File: src/rtl/sar_search_ctrl.sv
// sar_search_ctrl
//   Successive-approximation search controller for a WIDTH-bit magnitude
//   comparator. Each SEARCH cycle it presents a trial value on the comparator
//   b operand, samples the equal/greater/lower flags (a = unknown target) and
//   refines the trial one bit at a time, MSB first.
//
// Ports
//   clk          system clock, rising edge
//   rst          synchronous active-high reset
//   start        begin a search (honoured in IDLE or DONE only)
//   cmp_equal    comparator flag: target == trial
//   cmp_greater  comparator flag: target >  trial
//   cmp_lower    comparator flag: target <  trial
//   trial        value driven to comparator b
//   busy         high while searching
//   done         one-cycle pulse when a search terminates
//   result       found value, held until the next accepted start
//   steps        comparisons used by the last search
//   err          last search aborted on an illegal flag combination
module sar_search_ctrl #(
    parameter  int WIDTH = 3,
    localparam int SW    = $clog2(WIDTH + 1)
) (
    input  logic             clk,
    input  logic             rst,
    input  logic             start,
    input  logic             cmp_equal,
    input  logic             cmp_greater,
    input  logic             cmp_lower,
    output logic [WIDTH-1:0] trial,
    output logic             busy,
    output logic             done,
    output logic [WIDTH-1:0] result,
    output logic [SW-1:0]    steps,
    output logic             err
);

    localparam int KW = (WIDTH > 2) ? $clog2(WIDTH) : 1;

    typedef enum logic [1:0] {
        IDLE,
        SEARCH,
        DONE
    } state_t;

    state_t           state, state_n;
    logic [KW-1:0]    k, k_n;
    logic [WIDTH-1:0] trial_n, result_n;
    logic [SW-1:0]    steps_n;
    logic             busy_n, done_n, err_n;
    logic             term;
    logic [WIDTH-1:0] bit_k, bit_lo;

    // Mask of the bit under test and of the next lower bit to be tried.
    assign bit_k  = WIDTH'(1) << k;
    assign bit_lo = bit_k >> 1;

    always_comb begin
        state_n  = state;
        trial_n  = trial;
        k_n      = k;
        steps_n  = steps;
        result_n = result;
        busy_n   = busy;
        err_n    = err;
        done_n   = 1'b0;
        term     = 1'b0;

        case (state)
            IDLE, DONE: begin
                if (start) begin
                    state_n = SEARCH;
                    trial_n = WIDTH'(1) << (WIDTH - 1);
                    k_n     = KW'(WIDTH - 1);
                    steps_n = '0;
                    err_n   = 1'b0;
                    busy_n  = 1'b1;
                end
            end
            SEARCH: begin
                steps_n = steps + SW'(1);
                case ({cmp_equal, cmp_greater, cmp_lower})
                    3'b100: begin
                        result_n = trial;
                        term     = 1'b1;
                    end
                    3'b010: begin
                        if (k != '0) begin
                            trial_n = trial | bit_lo;
                            k_n     = k - KW'(1);
                        end else begin
                            result_n = trial;
                            term     = 1'b1;
                        end
                    end
                    3'b001: begin
                        if (k != '0) begin
                            trial_n = (trial & ~bit_k) | bit_lo;
                            k_n     = k - KW'(1);
                        end else begin
                            // Trial still has bit 0 set; the target is one below it.
                            result_n = trial & ~WIDTH'(1);
                            term     = 1'b1;
                        end
                    end
                    default: begin
                        err_n    = 1'b1;
                        result_n = trial;
                        term     = 1'b1;
                    end
                endcase
                if (term) begin
                    state_n = DONE;
                    done_n  = 1'b1;
                    busy_n  = 1'b0;
                end
            end
            default: state_n = IDLE;
        endcase
    end

    always_ff @(posedge clk) begin
        if (rst) begin
            state  <= IDLE;
            trial  <= '0;
            k      <= '0;
            steps  <= '0;
            result <= '0;
            busy   <= 1'b0;
            done   <= 1'b0;
            err    <= 1'b0;
        end else begin
            state  <= state_n;
            trial  <= trial_n;
            k      <= k_n;
            steps  <= steps_n;
            result <= result_n;
            busy   <= busy_n;
            done   <= done_n;
            err    <= err_n;
        end
    end

endmodule

File: config.mk
export PLATFORM = asap7
export DESIGN_NAME = sar_search_ctrl
export DESIGN_NICKNAME = d
export VERILOG_FILES = /design/src/rtl/sar_search_ctrl.sv
export SDC_FILE = /design/constraint.sdc
export NUM_CORES = 1
export LEC_CHECK = 0
export BUFFER_PORTS_ARGS = -buffer_cell BUFx2_ASAP7_75t_R
export CAP_MARGIN = 20
export CORE_MARGIN = 0.5
export CORE_UTILIZATION = 53
export CORNER = TC
export DETAILED_ROUTE_END_ITERATION = 16
export PLACE_DENSITY = 0.83
export SLEW_MARGIN = 15
export SYNTH_ARGS = -nofsm -noshare
export SYNTH_HDL_FRONTEND = slang
export SYNTH_SLANG_ARGS = --single-unit
File: constraint.sdc
# times in ps, capacitances in fF
create_clock -name clk -period 226 [get_ports clk]
set_clock_uncertainty 5 [all_clocks]
set_input_delay 56.5 -clock clk [delete_from_list [all_inputs] [get_ports clk]]
set_output_delay 56.5 -clock clk [all_outputs]
set_load 1 [all_outputs]
# Word-level counts from Yosys, hierarchy flattened
# Cells that the tools add are included.
# word_totals
ff_bits	15
inputBits	6
out_inout_bits	11
wordCells	72
# classes
addsub	2
n_eq_ne	15
shift	1
muxes	27
n_bitwise	5
n_reduce_logical	14
# ops
operator	count
one-hot mux 3 bit (2 select lines)	3
2-to-1 mux 3 bit	5
inequality test 2 bit (second input constant)	7
2-to-1 mux 2 bit	6
one-hot mux 2 bit (2 select lines)	3
AND reduction 3 bit	3
2-to-1 mux 1 bit	8
inequality test 3 bit (second input constant)	2
OR 3 x 2 -> 3 bit	2
OR reduction 2 bit	3
AND reduction 5 bit	1
one-hot mux 1 bit (2 select lines)	2
AND reduction 2 bit	2
AND reduction 4 bit	1
nonzero test 2 bit	2
AND 3 bit	1
== test 3 x 1 -> 1 bit (second input constant)	1
== test 3 x 2 -> 1 bit (second input constant)	1
== test 3 bit (second input constant)	1
inequality test 3 x 1 -> 1 bit (second input constant)	1
inverter 3 bit	1
OR reduction 3 bit	1
<< shifter 1 x 2 -> 3 bit (first input constant)	1
adder 2 x 1 -> 2 bit (second input constant)	1
other kinds (5)	5

# Logic depth before layout (Yosys ltp)
# Gate-level depths: netlist of run 1.
# logic_depth
ltp_word	7
mapped_depth	5

# Worst setup path before layout of run 1
# No wires, ideal clock.
# synth_path
kind	register to register
from	reg k[0]
to	reg state[0]
setup_ps	17.5
t_arrival_ps	190.6
t_required_ps	203.5
setup_slack_ps	12.8
stages_incl_launch_ff	5
period_less_slack_ps	213.2
path_cell_list	DFFHQNx1 AO21x1 OR4x2 NAND2x1 AND2x2
# synth_between
elab_chain_cells	6
# synth_rtl
item	line	text
from (decl)	47	logic [KW-1:0] k, k_n;
from (signal assigned)	135	k <= k_n;
nonzero test 2 bit	88, 97	
2-to-1 mux 1 bit	88, 97	
2-to-1 mux 1 bit	n/a	
2-to-1 mux 1 bit	69	case (state)
inequality test 2 bit (no line)	n/a	
AND reduction 2 bit (no line)	n/a	
to (signal assigned)	133	state <= state_n;
to (decl)	46	state_t state, state_n;
# Every way passes these cells. The select of a mux whose other input is x is not followed.
# A chain may end at the register's enable or synchronous reset.

# Worst setup path after layout of run 1
# Ends and elaborated chain as after synthesis.

==> flow_summary.yaml, run 1 <==
route:
  wirelength_um: 165
  viasPerCell: 5.817
  drtIter0Drc: 13
  drc: 0
  dr.pass1.iters: 2
  wl_m2_um: 67
  routed-wl-m4_um: 16
  wire_per_inst_um: 1.162
  num_vias: 826
  antenna_left: 0
  wl_m3_um: 74
layout:
  finalNetCount: 117
  fin_cells: 142
  diodes: 0
  area_growth_pct: 25.71
  stdcell_area_um2: 13.62
  drive_above_1_share_pct: 41.82
logic_synthesis:
  synthArstFlopShare_pct: 0
  synthesis.instances: 85
  netlist.area_leader.share_pct: 40.38
  synth_top_cells_by_count: "INVx1 (19), DFFHQNx1 (15), AND4x1 (5), NAND2x1 (5)"
  synth_comb_area_leader: "simple AND/OR/NAND/NOR gates"
  synth-xor-area-share_pct: 4.576
  synth_fa_ha_area_share_pct: 0
  synth_area_leaders: "DFFHQNx1 (40%), INVx1 (7.7%), AND4x1 (4.7%), AOI21x1 (4.3%), OA211x2 (4.3%)"
  synth_simple_gate_area_share_pct: 22.88
  synthMostInstantiatedCell: "INVx1"
  synth_flop_cell: "DFFHQNx1"
  synth_fp_nets: 91
  ys.warnings.count: 1
  yosysSeqAreaShare_pct: 40.38
  ys_ff_latch: 15
  synth_area_per_cell_um2: 0.1274
  yosys.area.top_type: "DFFHQNx1"
  synth_compound_area_share_pct: 22.48
  synth_area_um2: 10.83
  synth.distinct_cells: 24
placement:
  place_area_um2: 13.33
  post-dp-hpwl_um: 132.8
  post-place-ws_ps: -2.291
  place.gp.congestion: 0.4779
  numPortBuffers: 16
  place_inst: 138
outcome:
  run_status: "finished clean"
setup_path:
  worstPathMaxFanout: 5
  r2r_setup_slack_ps: 21
  required_ps: 252
  r2r-end: "state[0]"
  worstPathArrival_ps: 231
  reg2reg_depth: 4
  r2r_start: "k[0]"
  end_kind: "flip-flop"
  start_kind: "flip-flop"
  crit_type: "reg2reg"
cts:
  path_clk_slew_ps: 27
  h-tree-depth: 1
  insertion_delay_ps: 43
  cts_buffer_depth: 2
  hold_buffers: 0
  cts_setup_buffers: 0
  cts.sink_count: 15
  cts_tree: "done"
  root_buffer: "BUFx2"
  cts_resized: 0
  cts_buffers: 3
pwr:
  pwr-share-comb_pct: 18.2
  p_sw_uw: 41.08
  sw_frac_of_total_pct: 26.34
  power_frac_clock_pct: 27.1
  p_per_area_nw_per_um2: 11450
  ir_drop_v: 0.003962
  power_frac_seq_pct: 54.8
  p_int_uw: 114.9
  leakagePower_uw: 0.01185
worst_hold_path:
  min_path_type: "in2reg"
  min_to: "state[1]"
  hold_depth: 3
  holdCritStartpoint: "start"
floorplan:
  rows: 16
  ios: 17
  die_x_um: 5.521
  initial_core_util_pct: 56.63
  die-height_um: 5.521
  core_region_area_um2: 19.13
  die-area_um2: 30.48
timing:
  setup_viol: 0
  min_period_over_period_pct: 90.50
  period_minus_slack_ps: 204.5
  rsz0062_at_grt: "no"
  fmax_mhz: 4889
  slew_viol_final: 0
  relSlewSlack_pct: 75.81
  finalHoldViolCount: 0
  setup_tns_ps: 0
  worst_pin_slew_ps: 77.42
  worst_slack_ps: 21.47
grt:
  grt_pass1_vias: 716
  grt_overflow: 0
  grt_max_degree: 12
  grt_use_total_pct: 7.409
  grt_pass1_wl_um: 277
job:
  cap_violations: 0
flip-flops by register name, indices dropped and copies added (netlist names):
| register | count |
|---|---|
| state | 2 |
| err | 1 |
| trial | 3 |
| result | 3 |
| k | 2 |
| done | 1 |
| steps | 2 |
| busy | 1 |
worst max-delay path: stages, from the launching register on:
cell      delay [ps]
DFFHQNx1          57
AO21x1            29
OR4x2             55
NAND2x1           21
AND2x2            25
cells in the final DEF (no fill, tap or decap), types with 4 or more instances in the layout:
cell type and count:
AND2x2 4, AND4x1 5, AOI21x1 4, BUFx2 20, BUFx3 7, DFFHQNx1 15, INVx1 19, NAND2x1 5
OA211x2 4
stage by stage:
stage	hold slack [ps]	power, µW	utilization, %
final	35.45	156.0	71.19
after global routing	36.01	160.3	71.19
after CTS	35.01	156.2	71.19
after detailed placement	59.24	116.9	69.66
after global placement	59.61	116.7	69.66
after floorplan	56.71	108.0	-
kinds of logic (layout without fill, tap and decap cells):
logic type / count (synthesis) / after routing
AOI/OAI and AO/OA: 20 / 20
and+or+nand+nor: 26 / 26
xor gates and xnor gates: 3 / 3
DFF: 15 / 15
buffers and inverters: 21 / 46
per-layer routing:
metal | track usage (%) | part of all wire, %
M3 | 13.62 | 45
M5 | 2.892 | 3.6
M2 | 17.58 | 41
M7 | 0 | 0
M6 | 0 | 0
M4 | 2.504 | 9.7
worst max path at each step:
stage	startpoint	end	slack, ps	cells past startpoint
after global placement	cmp_lower	state[0]	-0.1	5
after global routing	steps[0]	steps[0]	15	2
final	k[0]	state[0]	21	4
after CTS	steps[0]	steps[0]	22	2
after floorplan	k[0]	state[0]	13	4
after detailed placement	cmp_lower	state[0]	-2	5
area by class of cell:
| type | count | area (µm²) |
|---|---|---|
| fillers | 102 | 5.511 |
| multi-input cells | 49 | 5.409 |
| flip-flops and latches | 15 | 4.374 |
| repair buffers | 23 | 1.779 |
| well taps | 32 | 0.9331 |
| inverters | 19 | 0.8311 |
| clock buffers | 4 | 0.2916 |
power groups by stage:
stage	sequential, µW	clock, µW	combinational (µW)
2_1_floorplan	88.9	0	19.1
3_3_place_gp	88.7	0	28.1
3_5_place_dp	88.7	0	28.2
4_1_cts	85.4	42.4	28.3
5_1_grt	85.6	45.0	29.8
6_report	85.4	42.2	28.3
Note: power is estimated with default switching activity, not from simulation.
==> run 2: changes to the inputs <==
--- a/config.mk
+++ b/config.mk
@@ -11,6 +11,8 @@
 export CORE_UTILIZATION = 53
 export CORNER = TC
 export DETAILED_ROUTE_END_ITERATION = 16
+export HOLD_SLACK_MARGIN = 2.0
+export MAX_ROUTING_LAYER = M5
 export PLACE_DENSITY = 0.83
 export SLEW_MARGIN = 15
 export SYNTH_ARGS = -nofsm -noshare
==> constraint.sdc (replaced) <==
# times in ps, capacitances in fF
create_clock -name clk -period 190 [get_ports clk]
set_clock_uncertainty 5 [all_clocks]
set_input_delay 47.5 -clock clk [delete_from_list [all_inputs] [get_ports clk]]
set_output_delay 47.5 -clock clk [all_outputs]
set_load 1 [all_outputs]
==> flow_summary.yaml, run 2 (same netlist as run 1, synthesis figures left out) <==
layout:
  final_cell_mix: "BUFx3 (26), INVx1 (15), DFFHQNx1 (15), BUFx2 (11), AND4x1 (5)"
  finalNetCount: 128
  final_common_cell: "BUFx3"
  multi_input_area_um2: 5.584
  num-fill-cells: 87
  reg_top3: "result x3, trial x3"
  seq_area_um2: 4.374
  area_growth_pct: 39.03
  diodes: 0
  stdcell_area_um2: 15.06
  drive_above_1_share_pct: 52.07
job:
  cap_violations: 0
pwr:
  p_per_area_nw_per_um2: 14170
  leakagePower_uw: 0.01469
  ir_drop_v: 0.006744
route:
  drtIter0Drc: 20
  viasPerCell: 5.719
  dr.pass1.iters: 2
  wirelength_um: 195
  drc: 0
  wire_per_inst_um: 1.275
  wl_m2_um: 77
  wl_m3_um: 92
  antenna_left: 0
  num_vias: 875
  routed-wl-m4_um: 16
cts:
  cts_buffer_depth: 2
  cts.sink_count: 15
  hold_buffers: 0
  h-tree-depth: 1
  cts_tree: "done"
  insertion_delay_ps: 45
  root_buffer: "BUFx2"
  cts_buffers: 3
  path_clk_slew_ps: 29
placement:
  post-place-ws_ps: -33.53
  post-dp-hpwl_um: 143.7
  place.gp.congestion: 0.5049
  place_area_um2: 13.76
  numPortBuffers: 16
setup_path:
  worstPathArrival_ps: 230
  worstPathMaxFanout: 5
  crit_start: "k[0]"
  start_kind: "flip-flop"
  r2r_start: "k[0]"
  r2r_setup_slack_ps: -12
  required_ps: 219
  worst_path_largest_cell_delay_ps: 59
  r2r-end: "state[0]"
  end_kind: "flip-flop"
  cp_cell_sequence: "AO21x1, OR4x2, NAND2x2, AND2x2"
  critical-path-slowest-cell: "DFFHQNx1"
  crit_type: "reg2reg"
  reg2reg_depth: 4
floorplan:
  core_region_area_um2: 19.13
  rows: 16
  die_x_um: 5.521
  initial_core_util_pct: 56.63
  ios: 17
  die-height_um: 5.521
  die-area_um2: 30.48
grt:
  grt_pass1_wl_um: 334
  grt_most_used_layer: "M2"
  use_m4_pct: 3.240
  grt_pass1_vias: 787
  grt_use_total_pct: 11.92
  grtUsagem2_pct: 21.63
  grt_overflow: 0
  grt_max_degree: 10
  m3_usage_pct: 15.89
timing:
  finalHoldViolCount: 0
  setup_viol: 13
  slew_viol_final: 0
  worst_pin_slew_ps: 60.65
  rsz0062_at_grt: "yes"
  min_period_over_period_pct: 106.1
  relSlewSlack_pct: 81.05
  worst_slack_ps: -11.60
  period_minus_slack_ps: 201.6
  fmax_mhz: 4960
  setup_tns_ps: -88.26
worst_hold_path:
  hold_depth: 3
  holdCritStartpoint: "start"
  min_path_type: "in2reg"
  min_to: "state[1]"
outcome:
  violations: "setup timing"
  run_status: "finished with violations"
run 2: metal layers:
layer	up-vias	part of all wire, %
M1	358	-
M2	445	39
M3	58	47
M4	14	8.2
M5	0	4.1
M6	0	0
M7	-	0
run 2: power breakdown:
group / total, µW / leakage, µW / switching (µW) / internal, µW
registers: 101 / 0.00334 / 2.73 / 98.4
logic: 41.9 / 0.0108 / 19.8 / 22.0
clock network: 70.5 / 0.000512 / 32.3 / 38.2
total: 213 / 0.0147 / 54.8 / 159
run 2: repair_timing:
action | in CTS | in global routing
gates cloned | 0 | 0
endpoints found under the setup margin | 15 | 19
gates resized for setup | 5 | 10
pin swaps | 2 | 4
setup buffers | 3 | 3
run 2: worst max path at each step:
stage / end / slack [ps] / cells past startpoint
finish: state[0] / -12 / 4
global route: state[0] / -16 / 4
CTS: state[0] / -11 / 4
detailed placement: state[0] / -34 / 5
global placement: state[0] / -30 / 5
floorplan: trial[0] / -20 / 4
run 2: through the flow:
step	util (%)	hold WS (ps)	total power, µW	std cells
6_report	78.73	26.12	213.5	153
5_1_grt	78.73	25.55	218.6	153
4_1_cts	76.14	24.03	210.0	150
3_5_place_dp	71.95	60.04	141.7	143
3_3_place_gp	71.95	59.05	141.2	143
2_1_floorplan	-	54.82	128.5	85
run 2: area by class of cell:
| type | instances | area share (%) |
|---|---|---|
| Clock buffer | 4 | 2.807 |
| Multi-Input combinational cell | 49 | 37.08 |
| Tap cell | 32 | 6.196 |
| Timing Repair Buffer | 34 | 18.97 |
| Sequential cell | 15 | 29.04 |
| Inverter | 19 | 5.905 |
run 2: critical path, delay by kind of cell, from the launching register on:
family | cells | cell delay [ps]
compound gates | 1 | 29
flops | 1 | 59
simple gates | 3 | 97
==> run 3: changes to the inputs <==
--- a/config.mk
+++ b/config.mk
@@ -7,13 +7,14 @@
 export LEC_CHECK = 0
 export BUFFER_PORTS_ARGS = -buffer_cell BUFx2_ASAP7_75t_R
 export CAP_MARGIN = 20
-export CORE_MARGIN = 0.5
+export CORE_MARGIN = 0.75
 export CORE_UTILIZATION = 53
 export CORNER = TC
 export DETAILED_ROUTE_END_ITERATION = 16
 export HOLD_SLACK_MARGIN = 2.0
 export MAX_ROUTING_LAYER = M5
 export PLACE_DENSITY = 0.83
+export RECOVER_POWER = 25
 export SLEW_MARGIN = 15
 export SYNTH_ARGS = -nofsm -noshare
 export SYNTH_HDL_FRONTEND = slang
==> flow_summary.yaml, run 3 (same netlist as run 1, synthesis figures left out) <==
outcome:
  run_status: "finished with violations"
  violations: "setup timing"
layout:
  final_common_cell: "BUFx3"
  finalNetCount: 135
  diodes: 0
  num-fill-cells: 86
  area_growth_pct: 43.74
  fin_cells: 160
  drive_above_1_share_pct: 53.91
  final_cell_mix: "BUFx3 (26), INVx1 (17), BUFx2 (17), DFFHQNx1 (14), AND4x1 (5)"
  seq_area_um2: 4.389
  reg_top3: "result x3, trial x3"
  multi_input_area_um2: 5.584
  stdcell_area_um2: 15.57
timing:
  worst_pin_slew_ps: 58.42
  fmax_mhz: 4855
  slew_viol_final: 0
  relSlewSlack_pct: 81.74
  whs_ps: 30.17
  rsz0062_at_grt: "yes"
  finalHoldViolCount: 0
  min_period_over_period_pct: 108.4
  worst_slack_ps: -15.97
  setup_tns_ps: -87.68
  setup_viol: 9
  period_minus_slack_ps: 206.0
cts:
  cts_tree: "done"
  cts_buffers: 3
  h-tree-depth: 1
  root_buffer: "BUFx2"
  insertion_delay_ps: 43
  cts_buffer_depth: 2
  hold_buffers: 0
  cts.sink_count: 15
  path_clk_slew_ps: 27
grt:
  grt_pass1_wl_um: 357
  grt_overflow: 0
  grt_max_degree: 9
  grt_pass1_vias: 854
  grt_use_total_pct: 10.59
setup_path:
  start_kind: "flip-flop"
  worstPathMaxFanout: 5
  end_kind: "flip-flop"
  reg2reg_depth: 4
  crit_type: "reg2reg"
  worstPathArrival_ps: 232
  r2r-end: "trial[0]"
  required_ps: 216
  r2r_setup_slack_ps: -16
  r2r_start: "state[1]"
pwr:
  ir_drop_v: 0.004257
  leakagePower_uw: 0.01544
  p_per_area_nw_per_um2: 12690
floorplan:
  die-height_um: 6.021
  core_region_area_um2: 19.36
  initial_core_util_pct: 55.95
  rows: 16
  die-area_um2: 36.25
  ios: 17
  die_x_um: 6.021
route:
  viasPerCell: 5.650
  dr.pass1.iters: 2
  wirelength_um: 235
  drc: 0
  antenna_left: 0
  wire_per_inst_um: 1.469
  drtIter0Drc: 24
  num_vias: 904
worst_hold_path:
  holdCritStartpoint: "start"
  min_path_type: "in2reg"
  hold_depth: 3
  min_to: "state[1]"
placement:
  place_inst: 144
  post-dp-hpwl_um: 158.4
  place_area_um2: 13.85
  numPortBuffers: 16
  place.gp.congestion: 0.5224
job:
  cap_violations: 0
## run 3: report_power, final
group | switching [µW] | leakage [µW] | internal (µW)
sequential | 2.59 | 0.00340 | 98.5
clock | 28.9 | 0.000273 | 21.4
combinational | 21.2 | 0.0118 | 24.9
total | 52.7 | 0.0154 | 145
## run 3: worst max-delay path by stage
stage | startpoint | cells after the start | endpoint
after floorplan | k[0] | 4 | trial[0]
after global placement | cmp_lower | 5 | state[0]
after detailed placement | cmp_lower | 5 | state[0]
after CTS | k[0] | 4 | state[0]
after global routing | state[1] | 4 | trial[0]
final | state[1] | 4 | trial[0]
## run 3: final cells by class
type | count | area share [%]
repair buffers | 41 | 22.57
inverters | 19 | 5.524
clock buffers | 4 | 1.873
flip-flops and latches | 15 | 28.18
multi-input cells | 49 | 35.86
well taps | 32 | 5.993
## run 3: layer usage
| layer | global-route usage [%] | vias up | routed length (µm) | share of wire [%] |
|---|---|---|---|---|
| M7 | - | - | 0 | 0 |
| M6 | - | 0 | 0 | 0 |
| M5 | 3.549 | 0 | 11 | 4.7 |
| M4 | 2.073 | 15 | 23 | 9.8 |
| M3 | 16.34 | 69 | 117 | 50 |
| M2 | 17.54 | 447 | 82 | 35 |
| M1 | - | 373 | - | - |
## run 3: metrics by stage
step                      util [%]  worst slack, ps  total power, µW
final                        80.42           -15.97            197.6
after global routing         80.42           -18.26            203.1
after CTS                    76.20           -11.05            192.7
after detailed placement     71.54           -28.63            142.9
after global placement       71.54           -25.00            142.1
after floorplan                  -           -19.51            128.5
## run 3: repair_timing
item,CTS,global route
setup buffers,5,8
pin swaps,6,4
gates cloned,0,0
endpoints found under the setup margin,13,15
gates resized for setup,6,5
## run 3: critical path, cell delays in order (launching register included)
cell and delay, ps:
DFFHQNx1 62, INVx1 20, OR4x2 59, NAND2x2 22, AO21x2 25
